File: src/rtl/da_convert.sv
// Expands a 1-bit-per-pixel bitmap into 8-bit gray SRAM words, two pixels per word.
// Optional macro DA_CONVERT_INVERT_EN adds i_invert to swap FG/BG for a whole frame.
module da_convert #(
  parameter int         N_ROWS  = 160,
  parameter int         N_WORDS = 80,
  parameter logic [7:0] FG      = 8'hFF,
  parameter logic [7:0] BG      = 8'h00
) (
  input  logic        i_clk,
  input  logic        i_rst,
  input  logic        i_start,
  input  logic [19:0] i_begin_addr,
`ifdef DA_CONVERT_INVERT_EN
  input  logic        i_invert,
`endif
  output logic [7:0]  o_row,
  output logic [7:0]  o_column,
  input  logic [1:0]  i_data,
  output logic [19:0] o_sram_addr,
  output logic [15:0] o_sram_data,
  output logic        o_sram_we,
  input  logic        i_sram_ready,
  output logic        o_finished
);

  typedef enum logic [1:0] {
    IDLE  = 2'd0,
    ADDR  = 2'd1,
    DATA  = 2'd2,
    WRITE = 2'd3
  } state_t;

  state_t      state_r;
  state_t      state_s;
  logic [7:0]  row_r;
  logic [6:0]  word_r;
  logic        accept_s;
  logic        last_s;
  logic        invert_s;

`ifdef DA_CONVERT_INVERT_EN
  logic        invert_r;
  assign invert_s = invert_r;
`else
  assign invert_s = 1'b0;
`endif

  function automatic logic [7:0] map_pixel(input logic pix, input logic inv);
    return (pix ^ inv) ? FG : BG;
  endfunction

  assign accept_s = (state_r == WRITE) && i_sram_ready;
  assign last_s   = (row_r == 8'(N_ROWS - 1)) && (word_r == 7'(N_WORDS - 1));
  assign o_row    = row_r;
  assign o_column = {word_r, 1'b0};

  // State register
  always_ff @(posedge i_clk or posedge i_rst) begin
    if (i_rst) begin
      state_r <= IDLE;
    end else begin
      state_r <= state_s;
    end
  end

  // Next-state logic; i_start outside IDLE has no effect
  always_comb begin
    state_s = state_r;
    case (state_r)
      IDLE: begin
        if (i_start) begin
          state_s = ADDR;
        end else begin
          state_s = IDLE;
        end
      end
      ADDR:  state_s = DATA;
      DATA:  state_s = WRITE;
      WRITE: begin
        if (accept_s) begin
          state_s = last_s ? IDLE : ADDR;
        end else begin
          state_s = WRITE;
        end
      end
      default: state_s = IDLE;
    endcase
  end

  // Counters, address and registered write outputs
  always_ff @(posedge i_clk or posedge i_rst) begin
    if (i_rst) begin
      row_r       <= 8'd0;
      word_r      <= 7'd0;
      o_sram_addr <= 20'd0;
      o_sram_data <= 16'd0;
      o_sram_we   <= 1'b0;
      o_finished  <= 1'b1;
`ifdef DA_CONVERT_INVERT_EN
      invert_r    <= 1'b0;
`endif
    end else begin
      case (state_r)
        IDLE: begin
          if (i_start) begin
            o_sram_addr <= i_begin_addr;
            row_r       <= 8'd0;
            word_r      <= 7'd0;
`ifdef DA_CONVERT_INVERT_EN
            invert_r    <= i_invert;
`endif
          end
        end
        DATA: begin
          o_sram_data <= {map_pixel(i_data[1], invert_s), map_pixel(i_data[0], invert_s)};
        end
        WRITE: begin
          if (accept_s) begin
            o_sram_addr <= o_sram_addr + 20'd1;
            if (word_r == 7'(N_WORDS - 1)) begin
              word_r <= 7'd0;
              row_r  <= row_r + 8'd1;
            end else begin
              word_r <= word_r + 7'd1;
            end
          end
        end
        default: begin
        end
      endcase
      o_sram_we  <= (state_s == WRITE);
      o_finished <= (state_s == IDLE);
    end
  end

endmodule

File: config.mk
export PLATFORM = asap7
export DESIGN_NAME = da_convert
export DESIGN_NICKNAME = d
export VERILOG_FILES = /design/src/rtl/da_convert.sv
export SDC_FILE = /design/constraint.sdc
export NUM_CORES = 1
export LEC_CHECK = 0
export BUFFER_PORTS_ARGS = -buffer_cell BUFx2_ASAP7_75t_R
export CORE_MARGIN = 1.2
export CORE_UTILIZATION = 48
export CORNER = TC
export CTS_CLUSTER_DIAMETER = 8
export DETAILED_ROUTE_END_ITERATION = 10
export GPL_TIMING_DRIVEN = 0
export MAX_ROUTING_LAYER = M5
export PLACE_DENSITY = 0.78
export SLEW_MARGIN = 0
export SYNTH_ARGS = -nofsm -noshare
export SYNTH_HDL_FRONTEND = slang
export SYNTH_SLANG_ARGS = --single-unit
File: constraint.sdc
# times in ps, capacitances in fF
create_clock -name i_clk -period 310 [get_ports i_clk]
set_clock_uncertainty 15 [all_clocks]
set_input_delay 46.5 -clock i_clk [delete_from_list [all_inputs] [get_ports i_clk]]
set_output_delay 46.5 -clock i_clk [all_outputs]
set_load 5 [all_outputs]
# == Yosys cells after proc, flatten, opt, wreduce, memory -nomap -nowiden ==
# Cells that the tools add are included.
# totals
in_bits,26
latch_bits,0
reg_bits,55
output_inout_bits,54
romBits,0
ramBits,0
elab_cells,43
mem_count,0
# op_classes
n_mul,0
shifts,0
bitwise_logic,0
n_reduce_logical,7
order_cmp,0
eq_ne,9
addsub,3
muxes,17
div,0
# ops
cell,count
$mux 20,2
$mux 8,5
$pmux 20 s2,1
$mux 7,3
$add 20x1->20 const B,1
$pmux 8 s2,1
$pmux 7 s2,1
$add 8x1->8 const B,1
$eq 8x8->1 const B,1
$pmux 2 s4,1
$add 7x1->7 const B,1
$eq 7x7->1 const B,1
$eq 2x2->1 const B,3
$logic_not 2->1,2
$ne 2x2->1 const B,2
$reduce_and 4->1,1
$reduce_and 3->1,1
$eq 2x1->1 const B,1
$logic_and 1x1->1,2
$mux 1,2
$mux 2,1
$ne 2x1->1 const B,1
$reduce_bool 2->1,1

# == Logic depth before layout (Yosys ltp) ==
# Gate-level depths: netlist of the first run.
# logic_depth
word_depth,6
depth_mapped,8
mapped_depth_nobuf,5

# == Worst setup path after synthesis of the first run ==
# Ideal clock, no wire load.
# synth_path
path_kind,reg-to-reg
from,reg o_sram_addr[4]
to,reg o_sram_addr[19]
required_time_ps,266.8
period_less_slack_ps,321.7
path_slack_ps,-11.7
path_stages_with_launch,6
t_arrival_ps,278.5
path_cell_list,DFFASRHQNx1 -> OR4x1 -> OR5x1 -> OR5x1 -> AO21x1 -> AOI22x1
# synth_between
elab_chain_len,3
# synth_lines
element,line,rtl
"start, declared",19,"output logic [19:0] o_sram_addr,"
"start signal, assigned",106,o_sram_addr <= i_begin_addr;
"start signal, assigned",119,o_sram_addr <= o_sram_addr + 20'd1;
$add 20x1->20,119,
$mux 20,118,if (accept_s) begin
$pmux 20 s2,103,case (state_r)
# Every way passes these cells. The select of a mux whose other input is x is not followed.
# A chain may end at the register's enable or synchronous reset.

# == Worst setup path after layout of the first run ==
# layout_path
from,reg o_sram_addr[1]
to,reg o_sram_addr[11]
# Same word-level chain as after synthesis.

==> impl_metrics.yaml, run 1 <==
clocking:
  clock_sinks: 41
  clock_path_buffers: 2
  clkTransAtPathRegs_ps: 37
  numCtsBuffers: 5
  clockRootBuffer: "BUFx2"
  cts_tree: "built"
  cts_htree_levels: 2
  worstSkewPairLatency_ps: 54
detailed_routing:
  m4_wirelength_um: 84
  routedLengthm2_um: 306
  routed_via_density: 6.31
  m3_length_um: 424
  dr.pass1.iters: 3
  drc: 0
  dr_total_vias: 3122
  dr.first_iter.drc_count: 73
  ant_nets: 0
  wirelength_um: 861
  wire_per_inst_um: 1.74
power:
  ir_drop_mv: 6.49
  pwr-share-comb: 0.659
  leakagePower_nw: 37.5
  p_per_area_nw_per_um2: 21500
  swShare: 0.472
  internal_power_mw: 0.559
  fin_total_pwr_mw: 1.06
  p_seq_frac: 0.271
  p_sw_mw: 0.500
  clkPwrFrac: 0.070
timing:
  holdWs_ps: 3.73
  rsz0062_at_grt: "yes"
  post-route-period-util: 0.990
  setup_slack_ps: 3.19
  final.min_clock_period_ps: 307
  setup_viol: 0
  worst_pin_slew_ps: 96.7
  slew_headroom: 0.698
  hold_viol: 0
  slew_violations: 0
  fmax_mhz: 3260
  tns_ps: 0
setup_path:
  ff2ff_path_depth: 6
  r2r_start: "o_sram_addr[1]"
  slowest_delay_ps: 77
  crit_path_start_kind: "register"
  cp_max_fo: 4
  crit_end: "o_sram_addr[11]"
  crit_chain: "OR4x1 -> BUFx3 -> OR3x1 -> OR3x1 -> OR3x1 -> OA211x2"
  end_kind: "register"
  arrival_ps: 342
  path_common_cell: "OR3x1"
  r2r-end: "o_sram_addr[11]"
  critical_path_class: "reg2reg"
  cp_slowest_cell: "DFFASRHQNx1"
  r2r_slack_ps: 3
  startpoint: "o_sram_addr[1]"
  critPathRequiredTime_ps: 345
logic_synthesis:
  yosysWarningCount: 1
  seq_area_frac_synth: 0.431
  synth_top_area_frac: 0.431
  synthFlopType: "DFFASRHQNx1"
  syn_inst: 271
  syn_area_um2: 36.0
  netlist_top_cells_area: "DFFASRHQNx1 (43%), INVx1 (5.9%), OR3x1 (5.6%)"
  postSynthAreaPerCell_um2: 0.133
  synth-seq-cells: 41
  async_flop_share: 1.00
  synth.distinct_cells: 31
  yosysTopAreaCell: "DFFASRHQNx1"
place:
  port_buffers: 78
  dp.cells: 452
  dpl.hpwl_um: 644
  place_area_um2: 45.5
  post-place-ws_ps: -22.9
  routabilityCongestion: 0.644
floorplan:
  rows: 31
  die_w_um: 11.1
  io_pins: 80
  die_area_um2: 122
  initial_core_util: 0.501
  die_h_um: 11.1
  core-area_um2: 71.9
finish:
  drive_gt1_frac: 0.441
  layout_common_cells: "BUFx2 (121), INVx1 (48), DFFASRHQNx1 (41), TIEHIx1 (41)"
  nets: 458
  final_common_cell: "BUFx2"
  fin_util: 0.686
  fin_cells: 495
  area_delta_synth_final_pct: 36.9
  stdcell_area_um2: 49.3
  diodes: 0
worst_hold_path:
  hp-start: "i_begin_addr[16]"
  hold_path_class: "in2reg"
grt:
  grt_max_degree: 23
  grt_pass1_vias: 2850
  grt_pass1_wl_mm: 1.34
  track_usage: 0.110
  grt_overflow_total: 0
flow_run:
  maxCapViolCount: 0
status:
  outcome: "completed"
kinds of logic (layout without fill, tap and decap cells):
family,after synthesis,in the layout,synth area share
and+or+nand+nor,87,87,0.234
buffers and inverters,77,199,0.125
AOI/OAI and AO/OA,60,60,0.190
DFF,41,41,0.431
xor gates and xnor gates,4,4,0.0178
other,2,42,0.00243
how the worst min path moves through the flow:
stage	endpoint	slack, ps	cells after the start
2_1_floorplan	o_sram_addr[3]	36	2
4_1_cts	o_sram_addr[14]	1	2
6_report	o_sram_addr[16]	4	2
5_1_grt	o_sram_addr[11]	0.05	2
3_5_place_dp	o_sram_addr[19]	47	1
3_3_place_gp	o_sram_addr[19]	46	1
final cells by class:
| class | instances | area, um2 |
|---|---|---|
| plain buffers | 27 | 2.23 |
| clock buffers | 8 | 0.583 |
| multi-input cells | 151 | 16.2 |
| flip-flops and latches | 41 | 15.5 |
| repair buffers | 115 | 8.98 |
| tie cells | 42 | 1.84 |
| fillers | 398 | 22.6 |
| inverters | 49 | 2.16 |
| well taps | 62 | 1.81 |
worst max-delay path: cells and delay by family, from the launching register on:
family	cells	cell delay, ps
simple gates	4	151
flops	1	77
compound gates	1	35
buf+inv	1	23
cells in the mapped netlist, types with 5 or more instances:
cell type     n
OA211x2       5
INVx1        49
AND2x2        9
OR2x2         7
OR3x1        23
OR4x1        11
BUFx2        22
DFFASRHQNx1  41
AO21x1       17
OA21x2       11
OAI21x1       8
AND3x1       11
OR5x1         9
NAND2x1       8
power by group through the flow:
stage | Sequential, mW | Combinational [mW] | Clock, mW
floorplan | 0.297 | 0.487 | 0
global placement | 0.305 | 0.621 | 0
detailed placement | 0.307 | 0.626 | 0
CTS | 0.288 | 0.680 | 0.0762
global route | 0.291 | 0.726 | 0.0792
finish | 0.287 | 0.699 | 0.0742
registers in the layout, summed over array words and instances, names as in the netlist:
register / count
word_r: 7
o_row: 8
o_sram_data: 2
o_finished: 1
o_sram_we: 1
o_sram_addr: 20
state_r: 2
what timing repair did:
action / CTS / global route
hold buffers: 11 / 2
pin swaps: 10 / 10
hold endpoints to repair: 29 / 2
setup buffers: 14 / 8
endpoints found under the setup margin: 12 / 11
gates cloned: 1 / 0
gates resized for setup: 4 / 3
routing by layer:
layer  up-vias  part of all wire  global-route usage
M7           -                 0                   -
M6           0                 0                   -
M5           0             0.053              0.0318
M4          46             0.098              0.0216
M3         226              0.49               0.178
M2        1660              0.36               0.181
M1        1190                 -                   -
Note: power is estimated with default switching activity, not from simulation.
==> run 2: changes to the inputs <==
--- a/config.mk
+++ b/config.mk
@@ -9,3 +9,3 @@
 export CORE_MARGIN = 1.2
-export CORE_UTILIZATION = 48
+export CORE_UTILIZATION = 40
 export CORNER = TC
@@ -15,3 +15,3 @@
 export MAX_ROUTING_LAYER = M5
-export PLACE_DENSITY = 0.78
+export PLACE_DENSITY = 0.67
 export SLEW_MARGIN = 0
==> constraint.sdc (replaced) <==
# times in ps, capacitances in fF
create_clock -name i_clk -period 310 [get_ports i_clk]
set_clock_uncertainty 15 [all_clocks]
set_input_delay 31 -clock i_clk [delete_from_list [all_inputs] [get_ports i_clk]]
set_output_delay 31 -clock i_clk [all_outputs]
set_load 5 [all_outputs]
==> run 2 against run 1 <==
Net effect: the flow now finishes with violations (negative setup slack); final cell count up 5.5%; total power increased by 2.0%; sequential share of layout area fell by 1.1 points; critical path depth fell by 1; combinational power is 2% higher; routed wire length rose by 6.0%; flip-flop and latch count did not move; die area grew 16%; final area up 3.5%; clock-buffer cell count is 1 lower; maximum frequency fell by 3.3%; critical endpoint is now o_sram_addr[19].
==> impl_metrics.yaml, run 2 (synthesis gave the netlist of run 1 again) <==
status:
  outcome: "finished, violations left"
  violations: "negative setup slack"
clocking:
  clockRootBuffer: "BUFx2"
  clock_path_buffers: 2
  worstSkewPairLatency_ps: 54
  clock_sinks: 41
  cts_tree: "built"
  clkTransAtPathRegs_ps: 37
  cts_htree_levels: 2
  numCtsBuffers: 5
setup_path:
  ff2ff_path_depth: 5
  r2r-end: "o_sram_addr[19]"
  crit_family: "simple AND/OR/NAND/NOR gates"
  end_kind: "register"
  cp.depth: 5
  critPathRequiredTime_ps: 330
  arrival_ps: 337
  path_common_cell: "OR5x1"
  cp_slowest_cell: "DFFASRHQNx1"
  r2r_start: "o_sram_addr[6]"
  crit_chain: "OR4x1 -> OR5x1 -> OR5x1 -> AO21x1 -> AOI22x1"
  cp_max_fo: 6
  crit_path_start_kind: "register"
  r2r_slack_ps: -7
  crit_end: "o_sram_addr[19]"
  startpoint: "o_sram_addr[6]"
  critical_path_class: "reg2reg"
  crit_buf_inv: 0
  slowest_delay_ps: 68
finish:
  stdcell_area_um2: 51.1
  nets: 480
  largest_reg_flops: 20
  diodes: 0
  layout_common_cells: "BUFx2 (141), INVx1 (48), DFFASRHQNx1 (41), TIEHIx1 (41)"
  largest-register: "o_sram_addr"
  fin_util: 0.592
  area_delta_synth_final_pct: 41.7
  final_common_cell: "BUFx2"
  drive_gt1_frac: 0.467
detailed_routing:
  routedLengthm2_um: 330
  drc: 0
  dr.first_iter.drc_count: 62
  wirelength_um: 913
  routed_via_density: 6.20
  wire_per_inst_um: 1.75
  m3_length_um: 434
  dr.pass1.iters: 4
  m4_wirelength_um: 102
  ant_nets: 0
  dr_total_vias: 3234
power:
  leakagePower_nw: 38.8
  ir_drop_mv: 6.82
  p_per_area_nw_per_um2: 21200
place:
  port_buffers: 78
  place_area_um2: 45.7
  routabilityCongestion: 0.602
  post-place-ws_ps: -21.3
  dpl.hpwl_um: 656
timing:
  final.min_clock_period_ps: 317
  setup_viol: 2
  post-route-period-util: 1.02
  setup_slack_ps: -7.41
  hold_viol: 0
  slew_violations: 0
  holdWs_ps: 2.51
  slew_headroom: 0.650
  rsz0062_at_grt: "yes"
  worst_pin_slew_ps: 112
  fmax_mhz: 3150
worst_hold_path:
  hold_path_class: "in2reg"
floorplan:
  die_h_um: 11.9
  io_pins: 80
  rows: 34
  die_w_um: 11.9
  die_area_um2: 141
  initial_core_util: 0.418
  core-area_um2: 86.3
grt:
  grt_pass1_vias: 3013
  grt_pass1_wl_mm: 1.44
  track_usage: 0.104
  grt_max_degree: 25
  grt_overflow_total: 0
flow_run:
  maxCapViolCount: 0
run 2: cell count changes in the layout (fill, tap and decap cells not counted), sizes merged:
cell | before | now
BUF | 150 | 171
run 2: worst min path at each step:
| stage | start | end | slack [ps] | cells past startpoint |
|---|---|---|---|---|
| 2_1_floorplan | i_begin_addr[3] | o_sram_addr[3] | 21 | 2 |
| 3_3_place_gp | i_begin_addr[3] | o_sram_addr[3] | 40 | 3 |
| 6_report | i_begin_addr[16] | o_sram_addr[16] | 3 | 3 |
| 4_1_cts | i_begin_addr[16] | o_sram_addr[16] | 2 | 3 |
| 5_1_grt | i_begin_addr[11] | o_sram_addr[11] | 0.5 | 3 |
| 3_5_place_dp | i_begin_addr[3] | o_sram_addr[3] | 40 | 3 |
run 2: report_power, final:
part	switching, mW	internal [mW]
Combinational	0.407	0.307
Sequential	0.0509	0.236
Clock	0.0490	0.0304
Total	0.507	0.573
run 2: layout make-up:
type,count,area [um2]
fillers,476,35.2
well taps,68,1.98
clock buffers,7,0.612
flip-flops and latches,41,15.5
inverters,49,2.16
tie cells,42,1.84
repair buffers,137,10.5
plain buffers,27,2.23
multi-input cells,151,16.2
run 2: what timing repair did:
action	CTS	global route
resized for setup	2	4
pin swaps	5	14
endpoints found under the setup margin	11	11
hold buffers	35	0
setup buffers	17	5
cloned	1	0
hold endpoints to repair	47	0
run 2: metal layers:
layer	global-route usage	vias to the layer above	part of all wire
M1	-	1233	-
M2	0.182	1734	0.36
M3	0.161	219	0.48
M4	0.0199	48	0.11
M5	0.0253	0	0.050
M6	-	0	0
M7	-	-	0
run 2: metrics by stage:
step	setup TNS, ps	std cells	total power [mW]
global route	-21.7	522	1.12
CTS	-5.78	517	1.06
global placement	-49.5	457	0.929
finish	-7.92	522	1.08
floorplan	-2.34	311	0.784
detailed placement	-55.5	458	0.935
run 2: worst min-delay path, delay by kind of cell:
| kind | cells | cell delay (ps) |
|---|---|---|
| AOI/OAI and AO/OA | 1 | 30 |
| buffers and inverters | 2 | 32 |
==> run 3: changes to the inputs <==
Settings changed: REMOVE_ABC_BUFFERS from default to 1.
==> run 3 against run 2 <==
Net effect: the flow still finishes with violations (negative setup slack); largest cell class unchanged; sequential share of layout area increased by 0.89 points; via count fell by 2.6%; critical endpoint is now o_sram_addr[17]; critical path type unchanged; critical path depth is 1 higher; clock-buffer cell count decreased by 1; sequential power increased by 4%; routed wire length down 3.2%; combinational power fell by 9.2%; final cell count decreased by 4.0%.
==> impl_metrics.yaml, run 3 (synthesis gave the netlist of run 1 again) <==
status:
  outcome: "finished, violations left"
  violations: "negative setup slack"
power:
  p_sw_mw: 0.498
  leakagePower_nw: 37.0
  swShare: 0.484
  internal_power_mw: 0.531
  pwr-share-comb: 0.630
  p_per_area_nw_per_um2: 20700
  clkPwrFrac: 0.080
  p_seq_frac: 0.291
  ir_drop_mv: 6.96
setup_path:
  cp_slowest_cell: "DFFASRHQNx1"
  crit_chain: "OR4x1 -> OR5x1 -> BUFx6f -> OR5x1 -> INVx1 -> AO221x1"
  startpoint: "o_sram_addr[8]"
  crit_path_start_kind: "register"
  arrival_ps: 338
  ff2ff_path_depth: 6
  critical_path_class: "reg2reg"
  r2r_start: "o_sram_addr[8]"
  r2r_slack_ps: -7
  path_common_cell: "OR5x1"
  cp_max_fo: 4
  r2r-end: "o_sram_addr[17]"
  critPathRequiredTime_ps: 331
  end_kind: "register"
  slowest_delay_ps: 76
grt:
  grt_overflow_total: 0
  use_m4: 0.0210
  grt_pass1_wl_mm: 1.37
  grt_pass1_vias: 2937
  busiest_layer: "M2"
  grt_max_degree: 31
  grtUsagem3: 0.149
  track_usage: 0.0982
  grt_use_m2: 0.171
timing:
  worst_pin_slew_ps: 148
  hold_viol: 0
  setup_viol: 3
  tns_ps: -16.8
  setup_slack_ps: -7.44
  slew_violations: 0
  rsz0062_at_grt: "yes"
  slew_headroom: 0.537
  final.min_clock_period_ps: 317
  fmax_mhz: 3150
  post-route-period-util: 1.02
place:
  dpl.hpwl_um: 592
  post-place-ws_ps: -133
  routabilityCongestion: 0.571
  port_buffers: 78
  dp.cells: 430
floorplan:
  die_h_um: 11.9
  die_area_um2: 141
  io_pins: 80
  rows: 34
  initial_core_util: 0.418
  core-area_um2: 86.3
  die_w_um: 11.9
worst_hold_path:
  worstHoldPathCells: 4
  hold-path-endpoint: "o_sram_addr[1]"
  hp-start: "i_begin_addr[1]"
  hold_path_class: "in2reg"
detailed_routing:
  drc: 0
  wirelength_um: 884
  ant_nets: 0
  dr.first_iter.drc_count: 81
  dr_total_vias: 3151
  dr.pass1.iters: 2
  routed_via_density: 6.29
  wire_per_inst_um: 1.76
clocking:
  clkTransAtPathRegs_ps: 42
  clockRootBuffer: "BUFx2"
  clock_sinks: 41
  worstSkewPairLatency_ps: 56
  numCtsBuffers: 5
  clock_path_buffers: 2
  cts_htree_levels: 2
  cts_tree: "built"
finish:
  largest_reg_flops: 20
  drive_gt1_frac: 0.441
  area_delta_synth_final_pct: 37.7
  largest-register: "o_sram_addr"
  fin_cells: 501
  diodes: 0
  layout_common_cells: "BUFx2 (120), INVx1 (48), DFFASRHQNx1 (41), TIEHIx1 (41)"
  nets: 459
  n_fill_cell: 492
  final_common_cell: "BUFx2"
flow_run:
  maxCapViolCount: 0
[run 3: power groups by stage]
stage | sequential [mW] | combinational, mW | clock [mW]
2_1_floorplan | 0.312 | 0.412 | 0
3_3_place_gp | 0.323 | 0.543 | 0
3_5_place_dp | 0.324 | 0.548 | 0
4_1_cts | 0.297 | 0.632 | 0.0834
5_1_grt | 0.304 | 0.675 | 0.0874
6_report | 0.299 | 0.648 | 0.0819
[run 3: metrics by stage]
step	power (mW)	cell area [um2]	utilization	hold WS, ps
after floorplan	0.724	35.4	-	20.6
after global placement	0.866	43.1	0.499	40.1
after detailed placement	0.872	43.4	0.503	31.1
after CTS	1.01	49.0	0.568	2.94
after global routing	1.07	49.6	0.575	1.45
final	1.03	49.6	0.575	4.33
[run 3: routing by layer]
metal / part of all wire / wire length (um)
M4: 0.12 / 105
M5: 0.059 / 52
M2: 0.36 / 316
M7: 0 / 0
M3: 0.46 / 409
M6: 0 / 0
[run 3: worst max-delay path by stage]
stage | end | cells past startpoint
floorplan | o_row[3] | 5
global placement | o_sram_addr[5] | 5
detailed placement | o_sram_addr[5] | 5
CTS | o_sram_addr[17] | 6
global route | o_sram_addr[17] | 6
finish | o_sram_addr[17] | 6
[run 3: area by class of cell]
| type | instances | area, um2 | area share |
|---|---|---|---|
| clock inverter | 1 | 0.0729 | 0.00147 |
| timing repair buffer | 140 | 10.9 | 0.219 |
| tap | 68 | 1.98 | 0.0400 |
| sequential | 41 | 15.5 | 0.313 |
| clock buffer | 6 | 0.569 | 0.0115 |
| inverter | 49 | 2.16 | 0.0435 |
| tie | 42 | 1.84 | 0.0370 |
| multi-input combinational | 154 | 16.6 | 0.334 |
[run 3: worst max-delay path: cells and delay by family (launching register included)]
| kind | cells | cell delay, ps |
|---|---|---|
| compound gates | 1 | 19 |
| buf+inv | 2 | 35 |
| flops | 1 | 76 |
| simple gates | 3 | 151 |
[run 3: what timing repair did]
item	4_1_cts	5_1_grt
hold buffers	37	0
endpoints found under the hold margin	35	0
gates cloned	2	1
endpoints found under the setup margin	38	10
setup buffers	19	5
pin swaps	9	7
resized for setup	3	2
